===== src/rtl/parity_fault_pkg.sv =====
// Shared types and sizing helpers for the parity fault-injection BIST.
// Site numbering: data inputs first, then internal chain nodes, then the parity output.
package parity_fault_pkg;

  typedef enum logic [1:0] {
    ST_IDLE,
    ST_RUN,
    ST_DONE
  } state_e;

  typedef enum logic [1:0] {
    SITE_IN,
    SITE_NODE,
    SITE_OUT
  } site_kind_e;

  function automatic int nsite(input int width);
    return 2 * width - 1;
  endfunction

  function automatic int site_w(input int width);
    return $clog2(nsite(width));
  endfunction

  function automatic int cov_w(input int width);
    return $clog2(2 * nsite(width) + 1);
  endfunction

  function automatic site_kind_e site_kind(input int site, input int width);
    if (site < width) begin
      return SITE_IN;
    end else if (site < 2 * width - 2) begin
      return SITE_NODE;
    end else begin
      return SITE_OUT;
    end
  endfunction

endpackage


===== src/rtl/parity_chain_inj.sv =====
// Linear XOR parity chain with one optional stuck-at node.
// A stuck node overrides its value for everything downstream of it.
module parity_chain_inj
  import parity_fault_pkg::*;
#(
  parameter int WIDTH = 3,
  parameter int ODD   = 0,
  parameter int SITEW = 3
) (
  input  logic [WIDTH-1:0] d_i,
  input  logic             inj_en_i,
  input  logic [SITEW-1:0] inj_site_i,
  input  logic             inj_val_i,
  output logic             p_o
);

  site_kind_e       kindSel;
  logic [WIDTH-1:0] dEff;
  logic [WIDTH-1:0] chain;
  logic             par;

  assign kindSel = site_kind(int'(inj_site_i), WIDTH);

  // chain[k] is the running XOR of bits 0..k; nodes 1..WIDTH-2 are injectable.
  always_comb begin
    dEff  = d_i;
    chain = '0;
    par   = 1'b0;
    for (int i = 0; i < WIDTH; i++) begin
      if (inj_en_i && kindSel == SITE_IN && inj_site_i == SITEW'(i)) begin
        dEff[i] = inj_val_i;
      end
    end
    chain[0] = dEff[0];
    for (int k = 1; k < WIDTH; k++) begin
      chain[k] = chain[k-1] ^ dEff[k];
      if (k <= WIDTH - 2 && inj_en_i && kindSel == SITE_NODE &&
          inj_site_i == SITEW'(WIDTH + k - 1)) begin
        chain[k] = inj_val_i;
      end
    end
    par = (ODD != 0) ? ~chain[WIDTH-1] : chain[WIDTH-1];
    if (inj_en_i && kindSel == SITE_OUT) begin
      par = inj_val_i;
    end
  end

  assign p_o = par;

endmodule


===== src/rtl/parity_fault_bist.sv =====
// Stuck-at fault-injection BIST: sweeps every input pattern through a golden and a faulty
// parity chain, reporting single-fault detection or campaign-wide fault coverage.
module parity_fault_bist
  import parity_fault_pkg::*;
#(
  parameter  int WIDTH = 3,
  parameter  int ODD   = 0,
  localparam int NSITE = nsite(WIDTH),
  localparam int SITEW = site_w(WIDTH),
  localparam int COVW  = cov_w(WIDTH)
) (
  input  logic             clk,
  input  logic             rst_n,
  input  logic             start,
  input  logic             mode,
  input  logic [SITEW-1:0] site_sel,
  input  logic             stuck_val,
  input  logic             fault_en,
  output logic             busy,
  output logic             done,
  output logic             err,
  output logic             detected,
  output logic [WIDTH-1:0] first_pat,
  output logic [WIDTH:0]   det_count,
  output logic [COVW-1:0]  cov_count,
  output logic [WIDTH-1:0] pat_out,
  output logic             p_gold,
  output logic             p_fault
);

  localparam int FIW = SITEW + 1;

  state_e           state_q, state_d;
  logic [WIDTH-1:0] pat_q, pat_d;
  logic [FIW-1:0]   faultIdx_q, faultIdx_d;
  logic             hit_q, hit_d;
  logic             mode_q, mode_d;
  logic [SITEW-1:0] site_q, site_d;
  logic             stuck_q, stuck_d;
  logic             en_q, en_d;
  logic             err_q, err_d;
  logic             detected_q, detected_d;
  logic [WIDTH-1:0] firstPat_q, firstPat_d;
  logic [WIDTH:0]   detCount_q, detCount_d;
  logic [COVW-1:0]  covCount_q, covCount_d;

  logic [SITEW-1:0] injSite;
  logic             injVal;
  logic             mism;
  logic             lastPat;

  // Campaign mode walks faults site-major with stuck-0 in the low index bit.
  assign injSite = mode_q ? faultIdx_q[FIW-1:1] : site_q;
  assign injVal  = mode_q ? faultIdx_q[0] : stuck_q;

  parity_chain_inj #(.WIDTH(WIDTH), .ODD(ODD), .SITEW(SITEW)) uGolden (
    .d_i        (pat_q),
    .inj_en_i   (1'b0),
    .inj_site_i ('0),
    .inj_val_i  (1'b0),
    .p_o        (p_gold)
  );

  parity_chain_inj #(.WIDTH(WIDTH), .ODD(ODD), .SITEW(SITEW)) uFaulty (
    .d_i        (pat_q),
    .inj_en_i   (en_q),
    .inj_site_i (injSite),
    .inj_val_i  (injVal),
    .p_o        (p_fault)
  );

  assign mism    = p_gold ^ p_fault;
  assign lastPat = (pat_q == '1);

  always_ff @(posedge clk) begin
    if (!rst_n) begin
      state_q    <= ST_IDLE;
      pat_q      <= '0;
      faultIdx_q <= '0;
      hit_q      <= 1'b0;
      mode_q     <= 1'b0;
      site_q     <= '0;
      stuck_q    <= 1'b0;
      en_q       <= 1'b0;
      err_q      <= 1'b0;
      detected_q <= 1'b0;
      firstPat_q <= '0;
      detCount_q <= '0;
      covCount_q <= '0;
    end else begin
      state_q    <= state_d;
      pat_q      <= pat_d;
      faultIdx_q <= faultIdx_d;
      hit_q      <= hit_d;
      mode_q     <= mode_d;
      site_q     <= site_d;
      stuck_q    <= stuck_d;
      en_q       <= en_d;
      err_q      <= err_d;
      detected_q <= detected_d;
      firstPat_q <= firstPat_d;
      detCount_q <= detCount_d;
      covCount_q <= covCount_d;
    end
  end

  always_comb begin
    state_d    = state_q;
    pat_d      = pat_q;
    faultIdx_d = faultIdx_q;
    hit_d      = hit_q;
    mode_d     = mode_q;
    site_d     = site_q;
    stuck_d    = stuck_q;
    en_d       = en_q;
    err_d      = err_q;
    detected_d = detected_q;
    firstPat_d = firstPat_q;
    detCount_d = detCount_q;
    covCount_d = covCount_q;
    case (state_q)
      ST_IDLE: begin
        if (start) begin
          if (!mode && int'(site_sel) >= NSITE) begin
            err_d   = 1'b1;
            state_d = ST_DONE;
          end else begin
            err_d      = 1'b0;
            detected_d = 1'b0;
            firstPat_d = '0;
            detCount_d = '0;
            covCount_d = '0;
            pat_d      = '0;
            faultIdx_d = '0;
            hit_d      = 1'b0;
            mode_d     = mode;
            site_d     = site_sel;
            stuck_d    = stuck_val;
            en_d       = fault_en;
            state_d    = ST_RUN;
          end
        end
      end
      ST_RUN: begin
        if (!mode_q) begin
          if (mism) begin
            detected_d = 1'b1;
            detCount_d = detCount_q + 1'b1;
            if (!detected_q) begin
              firstPat_d = pat_q;
            end
          end
          if (lastPat) begin
            state_d = ST_DONE;
          end else begin
            pat_d = pat_q + 1'b1;
          end
        end else begin
          // The pattern counter wraps into the next fault; it freezes on the final one.
          pat_d = pat_q + 1'b1;
          if (mism) begin
            hit_d = 1'b1;
          end
          if (lastPat) begin
            if (hit_q || mism) begin
              covCount_d = covCount_q + 1'b1;
            end
            hit_d = 1'b0;
            if (faultIdx_q == FIW'(2 * NSITE - 1)) begin
              pat_d   = pat_q;
              state_d = ST_DONE;
            end else begin
              faultIdx_d = faultIdx_q + 1'b1;
            end
          end
        end
      end
      ST_DONE: state_d = ST_IDLE;
      default: state_d = ST_IDLE;
    endcase
  end

  assign busy      = (state_q == ST_RUN);
  assign done      = (state_q == ST_DONE);
  assign err       = err_q;
  assign detected  = detected_q;
  assign first_pat = firstPat_q;
  assign det_count = detCount_q;
  assign cov_count = covCount_q;
  assign pat_out   = pat_q;

endmodule


===== config.mk =====
export PLATFORM = ihp-sg13g2
export DESIGN_NAME = parity_fault_bist
export DESIGN_NICKNAME = d
export VERILOG_FILES = /design/src/rtl/parity_fault_pkg.sv /design/src/rtl/parity_chain_inj.sv /design/src/rtl/parity_fault_bist.sv
export SDC_FILE = /design/constraint.sdc
export NUM_CORES = 1
export LEC_CHECK = 0
export BUFFER_PORTS_ARGS = -buffer_cell sg13g2_buf_2
export CORE_MARGIN = 18
export CORE_UTILIZATION = 59
export CTS_BUF_LIST = sg13g2_buf_2
export CTS_CLUSTER_DIAMETER = 100
export CTS_CLUSTER_SIZE = 5
export DETAILED_ROUTE_END_ITERATION = 7
export HOLD_SLACK_MARGIN = 0.08
export PLACE_DENSITY = 0.83
export SETUP_SLACK_MARGIN = 0.4
export SLEW_MARGIN = 20
export SYNTH_ARGS = -nofsm -noshare
export SYNTH_HDL_FRONTEND = slang
export SYNTH_SLANG_ARGS = --single-unit

===== constraint.sdc =====
create_clock -name clk -period 2.2 [get_ports clk]
set_input_delay 0.22 -clock clk [delete_from_list [all_inputs] [get_ports clk]]
set_output_delay 0.22 -clock clk [all_outputs]
set_load 0.01 [all_outputs]

# ---- Yosys cells after proc, flatten, opt, wreduce, memory -nomap -nowiden
# Index checks and enable logic that the tools add are counted.
# W data, S select, Z words.
dict set report classes {
  n_addsub 4
  n_lt_le_gt_ge 3
  eq_ne 22
  n_mux 49
  n_bitwise 6
  n_reduce_logical 23
}
# op count
set ops {}
lappend ops {{$mux W4} 10}
lappend ops {{$mux W3} 10}
lappend ops {{$pmux W4 S2} 3}
lappend ops {{$reduce_and A6 Y1} 3}
lappend ops {{$mux W2} 8}
lappend ops {{$reduce_and A5 Y1} 3}
lappend ops {{$mux W1} 13}
lappend ops {{$add A4 B1 Y4 const B} 3}
lappend ops {{$pmux W3 S2} 2}
lappend ops {{$ne A2 B2 Y1 const B} 5}
lappend ops {{$logic_and A1 B1 Y1} 8}
lappend ops {{$ne A2 B1 Y1 const B} 4}
lappend ops {{$eq A3 B2 Y1 const B} 2}
lappend ops {{$ne A3 B3 Y1 const B} 2}
lappend ops {{$reduce_and A3 Y1} 2}
lappend ops {{$xor A1 B1 Y1} 5}
lappend ops {{$eq A2 B1 Y1 const B} 2}
lappend ops {{$eq A2 B2 Y1 const B} 2}
lappend ops {{$eq A4 B4 Y1 const B} 1}
lappend ops {{$logic_not A2 Y1} 2}
lappend ops {{$pmux W1 S2} 2}
lappend ops {{$pmux W2 S2} 1}
lappend ops {{$add A3 B1 Y3 const B} 1}
lappend ops {{$eq A3 B1 Y1 const B} 1}
lappend ops {{other kinds (12)} 12}
dict set report totals {
  reg_bits 29
  inputBits 9
  out_inout_bits 20
  wordCells 120
}

# ---- Logic depth before layout (Yosys ltp)
# Gate-level depths: netlist (run 1).
dict set report logic_depth {
  word_depth 18
  ltp_mapped 12
  mapped_depth_nobuf 9
}

# ---- By module
# From an unflattened synthesis (run 1), not the netlist that was laid out.
dict set report unflattened {
  cells_unflattened 237
  hier_area_um2 3478.1
}
# mod n_inst cells_each area_each_um2 seq_area_each_um2
set by_module_without_submodules {}
lappend by_module_without_submodules {parity_fault_bist 1 175 2846.7 1420.7}
lappend by_module_without_submodules {parity_chain_inj 2 31 315.7 0.0}

# ---- Worst setup path before layout (run 1)
# No wires, ideal clock.
dict set report synth_timing {
  path_type {register to register}
  from {register mode_q}
  to {register detCount_q[0], in the netlist det_count[0]}
  setup_ps 121
  t_arrival_ps 1575
  required_ps 2079
  slack_ps 503
  path_stages_with_launch 12
  n_path_buf 2
  synth_period_minus_slack_ps 1697
  cell_sequence {dfrbpq_1 buf_16 mux2_1 xor2_1 nand3b_1 nand4_1 mux2_1 and3_1 buf_8 xnor2_1 mux2_1 nand2b_1}
}
dict set report synth_between {
  elab_chain_cells 15
  word_cells_on_any_way 31
  cone_classes {2 x order compare; 7 x eq/ne; 9 x mux; 3 x bitwise; 10 x reduce/logical}
}
# item line
set synth_rtl {}
lappend synth_rtl {{start: declaration} parity_fault_bist.sv:37} ;# logic mode_q, mode_d;
lappend synth_rtl {{start signal: assignment} parity_fault_bist.sv:95} ;# mode_q <= mode_d;
lappend synth_rtl {{$mux W3} parity_fault_bist.sv:53} ;# assign injSite = mode_q ? faultIdx_q[FIW-1:1] : site_q;
lappend synth_rtl {{$lt A3 B3 Y1} parity_fault_pkg.sv:32} ;# end else if (site < 2 * width - 2) begin
lappend synth_rtl {{$mux W2} parity_fault_pkg.sv:32}
lappend synth_rtl {{$mux W2} parity_fault_pkg.sv:30} ;# if (site < width) begin
lappend synth_rtl {{$logic_not A2 Y1} parity_chain_inj.sv:30} ;# if (inj_en_i && kindSel == SITE_IN && inj_site_i == SITEW'(i)) begin
lappend synth_rtl {{$logic_and A1 B1 Y1 (2 in series)} parity_chain_inj.sv:30}
lappend synth_rtl {{$mux W1} parity_chain_inj.sv:30}
lappend synth_rtl {{$xor A1 B1 Y1} parity_chain_inj.sv:36} ;# chain[k] = chain[k-1] ^ dEff[k];
lappend synth_rtl {{$mux W1} parity_chain_inj.sv:37} ;# if (k <= WIDTH - 2 && inj_en_i && kindSel == SITE_NODE &&
lappend synth_rtl {{$xor A1 B1 Y1} parity_chain_inj.sv:36}
lappend synth_rtl {{$mux W1 (*)} parity_chain_inj.sv:43} ;# if (inj_en_i && kindSel == SITE_OUT) begin
lappend synth_rtl {{via p_fault} parity_fault_bist.sv:28} ;# output logic p_fault
lappend synth_rtl {{$xor A1 B1 Y1 (*)} parity_fault_bist.sv:72} ;# assign mism = p_gold ^ p_fault;
lappend synth_rtl {{$ne A2 B1 Y1 (no source line) (*)} --}
lappend synth_rtl {{$reduce_and A5 Y1 (no source line) (*)} --}
lappend synth_rtl {{end signal: assignment} parity_fault_bist.sv:102} ;# detCount_q <= detCount_d;
lappend synth_rtl {{end: declaration} parity_fault_bist.sv:44} ;# logic [WIDTH:0] detCount_q, detCount_d;
# The timed path passes the listed nets; every way through them passes the cells marked *.
# A chain may end at the register's enable or synchronous reset.

# ---- Final worst setup path (run 1)
dict set report layout_timing {
  from {register en_q}
  to {register firstPat_q[0], in the netlist first_pat[0]}
}
dict set report layout_between {
  elab_chain_cells 10
  word_cells_on_any_way 17
  cone_classes {1 x eq/ne; 5 x mux; 3 x bitwise; 8 x reduce/logical}
}
# item line
set layout_rtl {}
lappend layout_rtl {{start: declaration} parity_fault_bist.sv:40} ;# logic en_q, en_d;
lappend layout_rtl {{start signal: assignment} parity_fault_bist.sv:98} ;# en_q <= en_d;
lappend layout_rtl {{$logic_and A1 B1 Y1 (2 in series)} parity_chain_inj.sv:30}
lappend layout_rtl {{$mux W1} parity_chain_inj.sv:30}
lappend layout_rtl {{$xor A1 B1 Y1} parity_chain_inj.sv:36}
lappend layout_rtl {{$mux W1} parity_chain_inj.sv:37}
lappend layout_rtl {{$xor A1 B1 Y1} parity_chain_inj.sv:36}
lappend layout_rtl {{$mux W1 (*)} parity_chain_inj.sv:43}
lappend layout_rtl {{$xor A1 B1 Y1 (*)} parity_fault_bist.sv:72}
lappend layout_rtl {{$ne A2 B1 Y1 (no source line) (*)} --}
lappend layout_rtl {{$reduce_and A6 Y1 (no source line) (*)} --}
lappend layout_rtl {{end signal: assignment} parity_fault_bist.sv:101} ;# firstPat_q <= firstPat_d;
lappend layout_rtl {{end: declaration} parity_fault_bist.sv:43} ;# logic [WIDTH-1:0] firstPat_q, firstPat_d;
# Mark *: on every way between the ends. The rest lies on a longest branch, timed or not.

==> impl_metrics.csv, run 1 <==
group,metric,value,unit
placed_design,gp_congestion,0.464,
grt,grt_pass1_wl,10500,um
floorplanning,initial_core_util,60.5,%
setup_path,startpoint_type,"flop",
cts,cts.sinks,29,
timing,rsz0062_at_grt,"true",
floorplanning,die_area,12800,um2
timing,skew,11.7,ps
grt,overflow,0,
cts,cts_tree,"built",
timing,drv_fanout,0,
floorplanning,design.core.area,5770,um2
floorplanning,die_w,113,um
setup_path,slowest_stage,"dfrbpq_2",
timing,finalSetupViolCount,0,
detailed_routing,drc,0,
floorplanning,ioPinCount,29,
setup_path,arrival,2010,ps
yosys,syn_inst,238,
timing,final_hold_viol_count,0,
layout,antenna_cells,0,
layout,utilization,73.9,%
layout,fillers,285,
layout,areaGrowthSynthToFinish,22.1,%
timing,period_share,85.6,%
yosys,ys_ff_latch,29,
grt,antenna_found_initial,0,
detailed_routing,first_pass_iters,4,
timing,tightest_slew,317,ps
floorplanning,row_count,20,
pwr,switching_power,245,uW
yosys,synth_warnings,1,
detailed_routing,wl_per_cell,22.1,um
setup_path,cp_common_cell,"buf_2",
timing,fmax,531,MHz
pwr,ir_drop,1.75,mV
pwr,clkPwrFrac,17.9,%
cts,cts_buffer_depth,2,
pwr,power.density,270,nW/um2
grt,grt_pass1_vias,1747,
cts,clockRootBuffer,"buf_2",
setup_path,crit_chain,"nor2b_1, a22oi_1, a21oi_1, nand4_1, mux2_1, and3_2, xnor2_1, buf_2, buf_2, a21oi_2, nand2b_1",
detailed_routing,first_iter_violations,199,
floorplanning,taps,0,
cts,htreeDepth,3,
timing,hold-worst-slack,167,ps
timing,drv_slew,0,
floorplanning,die_h,113,um
run_status,status,"finished, final reports clean",
setup_path,reg2reg_slack,320,ps
cts,cts_inserted_buffers,9,
run,max_cap_violations,0,
yosys,synth_area_per_cell,14.7,um2
yosys,yosysSeqAreaShare,40.7,%
timing,tns,0,ps
cts,path_clk_slew,50,ps
placed_design,pre_cts_slack,220,ps
setup_path,crit_path_max_fanout,6,
yosys,syn-cell-area,3490,um2
pwr,seqPwrFrac,65.0,%
cts,clock_latency,250,ps
layout,nets,346,
grt,grtUsageTotal,7.50,%
setup_path,critical_path.endpoint_type,"flop",
detailed_routing,vias_per_cell,6.05,
layout,final_layout_size_suffix_gt1_share,15.4,%
setup_path,crit_type,"flop to flop",
placed_design,hpwl,5000,um
yosys,synth_ff_type,"dfrbpq_1",
pwr,p_comb_share,17.1,%
pwr,sw_frac_of_total,21.3,%
setup_path,max_stage_delay,230,ps
yosys,synth_cell_types,30,
grt,grt_start_max_net_pins,9,
timing,period_minus_slack,1880,ps
setup_path,cp.required,2320,ps
timing,worst_slack,316,ps
pwr,p_int,908,uW
pwr,p_leak,0.115,uW
timing,relSlewSlack,87.3,%
detailed_routing,num_vias,2045,
detailed_routing,final_antenna_net_count,0,
placed_design,io_buffers,28,
worst_hold_path,min_path_type,"primary input to flop",
detailed_routing,drt-total-wl,7460,um
## final cells by class
type                    instances  area (um2)  area share [%]
flip-flops and latches         29        1420            33.4
repair buffers                 69         581            13.6
clock inverters                 3        16.3           0.383
multi-input cells             186        1880            44.1
tie cells                      29         210            4.94
inverters                      13        70.8            1.66
clock buffers                   9        81.6            1.91
## kinds of logic (layout without fill, tap and decap cells)
| logic type | after synthesis | after routing | share of synthesized area [%] |
|---|---|---|---|
| flops | 29 | 29 | 40.7 |
| mux | 13 | 13 | 6.75 |
| compound gates | 53 | 53 | 15.1 |
| xor+xnor | 4 | 4 | 1.66 |
| buf+inv | 22 | 94 | 5.92 |
| other cells | 1 | 29 | 0.208 |
| simple gates | 116 | 116 | 29.7 |
## synth_stat cells (all sizes together) (3+ instances only)
master	n	area (um2)
a221oi	3	43.5
a22oi	11	119
and2	16	145
nand4	5	54.4
nor4	4	43.5
nand2b	13	118
nand3	10	90.7
nand2	19	138
mux2	13	236
o21ai	15	136
nor2	26	189
nor3	4	36.3
inv	13	70.8
nor2b	7	70.8
a21oi	21	191
dfrbpq	29	1420
and3	3	38.1
xnor2	3	43.5
buf	9	136
a21o	3	38.1
## registers in the layout (all words and copies together) (netlist names)
signal and count:
first_pat 3, state_q 2, mode_q 1, det_count 4
cov_count 4, stuck_q 1, en_q 1, site_q 3
err 1, faultIdx_q 4, pat_out 3, hit_q 1
detected 1
## worst max-delay path: cells and delay by family (launching register included)
| family | cells | cell delay, ps |
|---|---|---|
| flops | 1 | 230 |
| xor+xnor | 1 | 110 |
| mux | 1 | 170 |
| buf+inv | 2 | 250 |
| compound gates | 3 | 370 |
| simple gates | 4 | 620 |
## routing by layer
layer / routed length (um) / part of all wire (%) / vias up / GRT usage, %
Metal1: - / - / 1024 / -
Metal2: 3650 / 49 / 891 / 19.8
Metal3: 3020 / 40 / 130 / 11.3
Metal4: 787 / 11 / 0 / 0
Metal5: 0 / 0 / - / 0
## stage by stage
| step | cells | power, uW | instance area, um2 |
|---|---|---|---|
| 2_1_floorplan | 266 | 883 | 3700 |
| 3_3_place_gp | 297 | 909 | 3900 |
| 3_5_place_dp | 297 | 912 | 3900 |
| 4_1_cts | 310 | 1120 | 4020 |
| 5_1_grt | 338 | 1200 | 4260 |
| 6_report | 338 | 1150 | 4260 |
## power by group through the flow
| stage | Combinational, uW | Clock (uW) | Sequential, uW |
|---|---|---|---|
| finish | 197 | 206 | 749 |
| global route | 215 | 237 | 750 |
| CTS | 159 | 211 | 748 |
| detailed placement | 154 | 0 | 758 |
| global placement | 151 | 0 | 758 |
| floorplan | 128 | 0 | 756 |
## layout by cell type, fill, tap and decap left out, drive strengths merged
cell	instances
dfrbpq	29
buf	78
nand4	5
a21o	3
inv	16
xnor2	3
a221oi	3
or4	2
or3	2
a22oi	11
tiehi	29
or2	2
nor2	26
o21ai	15
nand3b	2
xor2	1
nand2	19
and4	1
and2	16
nand2b	13
nor3	4
mux2	13
nor2b	7
nand3	10
nor4	4
a21oi	21
and3	3
## repair_timing
| item | in CTS | in global routing |
|---|---|---|
| pin swaps | 3 | 7 |
| hold buffers | 0 | 0 |
| resized for setup | 4 | 10 |
| endpoints found under the setup margin | 9 | 13 |
| cloned | 0 | 0 |
| setup buffers | 1 | 28 |
## path summary, 6_finish.rpt
path | startpoint | to | depth (start not counted)
worst max-delay path | en_q | first_pat[0] | 11
worst min register to register | err | err | 2
worst max register to register | en_q | first_pat[0] | 11
worst min-delay path | site_sel[2] | site_q[2] | 3
Note: power is estimated with default switching activity, not from simulation.
==> inputs of run 2 (changes only) <==
--- a/config.mk
+++ b/config.mk
@@ -13,7 +13,7 @@
 export CTS_CLUSTER_SIZE = 5
 export DETAILED_ROUTE_END_ITERATION = 7
 export HOLD_SLACK_MARGIN = 0.08
-export PLACE_DENSITY = 0.83
+export PLACE_DENSITY = 0.79
 export SETUP_SLACK_MARGIN = 0.4
 export SLEW_MARGIN = 20
 export SYNTH_ARGS = -nofsm -noshare
==> run 2 against run 1 <==
Effect of this change: global-route usage rose by 0.12 points; sequential cell count is the same; die area stayed put; critical endpoint is now cov_count[1]; largest cell class unchanged; highest routed layer unchanged.
==> impl_metrics.csv, run 2 (synthesis gave the netlist of run 1 again) <==
group,metric,value,unit
detailed_routing,drt-metal2-wl,3560,um
timing,relSlewSlack,86.7,%
detailed_routing,drc,0,
placed_design,io_buffers,28,
detailed_routing,first_pass_iters,4,
detailed_routing,wl_per_cell,20.9,um
run,max_cap_violations,0,
pwr,p_leak,0.117,uW
grt,grt_pass1_wl,10700,um
detailed_routing,first_iter_violations,104,
layout,final_layout_size_suffix_gt1_share,16.1,%
grt,overflow,0,
cts,cts_inserted_buffers,9,
cts,path_clk_slew,50,ps
cts,clock_latency,240,ps
setup_path,crit_type,"flop to flop",
setup_path,crit_path_max_fanout,6,
floorplanning,initial_core_util,60.5,%
detailed_routing,final_antenna_net_count,0,
setup_path,crit_chain,"nor2b_2, a22oi_1, mux2_1, o21ai_1, a21o_1, and3_2, mux2_2, buf_1, o21ai_1, o21ai_1",
floorplanning,die_w,113,um
floorplanning,die_h,113,um
timing,period_minus_slack,1720,ps
placed_design,gp_congestion,0.464,
grt,grtUsageTotal,7.62,%
detailed_routing,routed.top_layer,"Metal4",
layout,utilization,71.1,%
setup_path,max_stage_delay,230,ps
cts,cts.sinks,29,
timing,drv_slew,0,
setup_path,startpoint_type,"flop",
timing,skew,5.86,ps
floorplanning,die_area,12800,um2
layout,nets,325,
pwr,ir_drop,1.86,mV
grt,grt_pass1_vias,1895,
worst_hold_path,min_path_type,"primary input to flop",
cts,clockRootBuffer,"buf_2",
layout,antenna_cells,0,
timing,period_share,78.3,%
floorplanning,taps,0,
timing,rsz0062_at_grt,"true",
detailed_routing,wl_metal4,178,um
cts,cts_tree,"built",
timing,fmax,581,MHz
timing,drv_fanout,0,
setup_path,arrival,1840,ps
setup_path,worstRegToRegCells,10,
layout,final_common_cell,"buf_2",
timing,final_hold_viol_count,0,
layout,final_cell_mix,"buf_2, tiehi, dfrbpq_1",
floorplanning,design.core.area,5770,um2
placed_design,pre_cts_slack,228,ps
placed_design,dp_cells,297,
grt,antenna_found_initial,0,
timing,worst_slack,478,ps
setup_path,critical_path.endpoint_type,"flop",
cts,cts_buffer_depth,2,
detailed_routing,vias_per_cell,5.87,
floorplanning,ioPinCount,29,
setup_path,slowest_stage,"mux2_1",
detailed_routing,metal3WireLength,2880,um
layout,areaGrowthSynthToFinish,17.4,%
worst_hold_path,min_path_cells,3,
setup_path,cp.required,2320,ps
timing,tns,0,ps
run_status,status,"finished, final reports clean",
detailed_routing,num_vias,1861,
layout,fin_cells,317,
cts,htreeDepth,3,
detailed_routing,drt-total-wl,6620,um
timing,tightest_slew,333,ps
setup_path,cp_common_cell,"o21ai_1",
placed_design,hpwl,5050,um
grt,grt_start_max_net_pins,9,
timing,finalSetupViolCount,0,
pwr,power.density,277,nW/um2
floorplanning,row_count,20,
run 2: cell count changes in the layout (fill, tap and decap cells not counted), sizes merged:
cell	before	now
buf	78	57
run 2: cell type report:
cell class              instances  area [um2]
fillers                       322        1670
inverters                      13        70.8
clock inverters                 3        16.3
flip-flops and latches         29        1430
clock buffers                   9        81.6
multi-input cells             186        1880
repair buffers                 48         419
tie cells                      29         210
run 2: timing repair:
| item | CTS | global route |
|---|---|---|
| setup buffers | 1 | 7 |
| pin swaps | 2 | 4 |
| endpoints found under the setup margin | 9 | 13 |
| resized for setup | 4 | 9 |
| hold buffers | 0 | 0 |
run 2: metrics by stage:
step                cell area [um2]  total power (uW)  hold slack (ps)
global route                   4100              1190              157
detailed placement             3900               913              300
CTS                            4010              1120              161
global placement               3900               909              296
floorplan                      3700               883              300
finish                         4100              1140              168
run 2: routing by layer:
| metal | GRT usage [%] | vias to the layer above |
|---|---|---|
| Metal2 | 19.2 | 828 |
| Metal1 | - | 982 |
| Metal4 | 0 | 0 |
| Metal5 | 0 | - |
| Metal3 | 12.1 | 51 |
run 2: power breakdown:
group	total (uW)	internal, uW	switching (uW)
Combinational	180	80.5	99.3
Sequential	749	735	13.5
Clock	207	83.9	123
run 2: worst paths after layout:
check                            startpoint      endpoint  slack, ps
worst max-delay path                   en_q  cov_count[1]        480
worst min register to register          err           err        320
worst max register to register         en_q  cov_count[1]        480
worst min-delay path            site_sel[2]     site_q[2]        170
run 2: worst max-delay path: cells and delay by family, from the launching register on:
kind / cells / cell delay, ps
compound gates: 5 / 580
buf+inv: 1 / 90
flops: 1 / 220
mux: 2 / 460
simple gates: 2 / 270
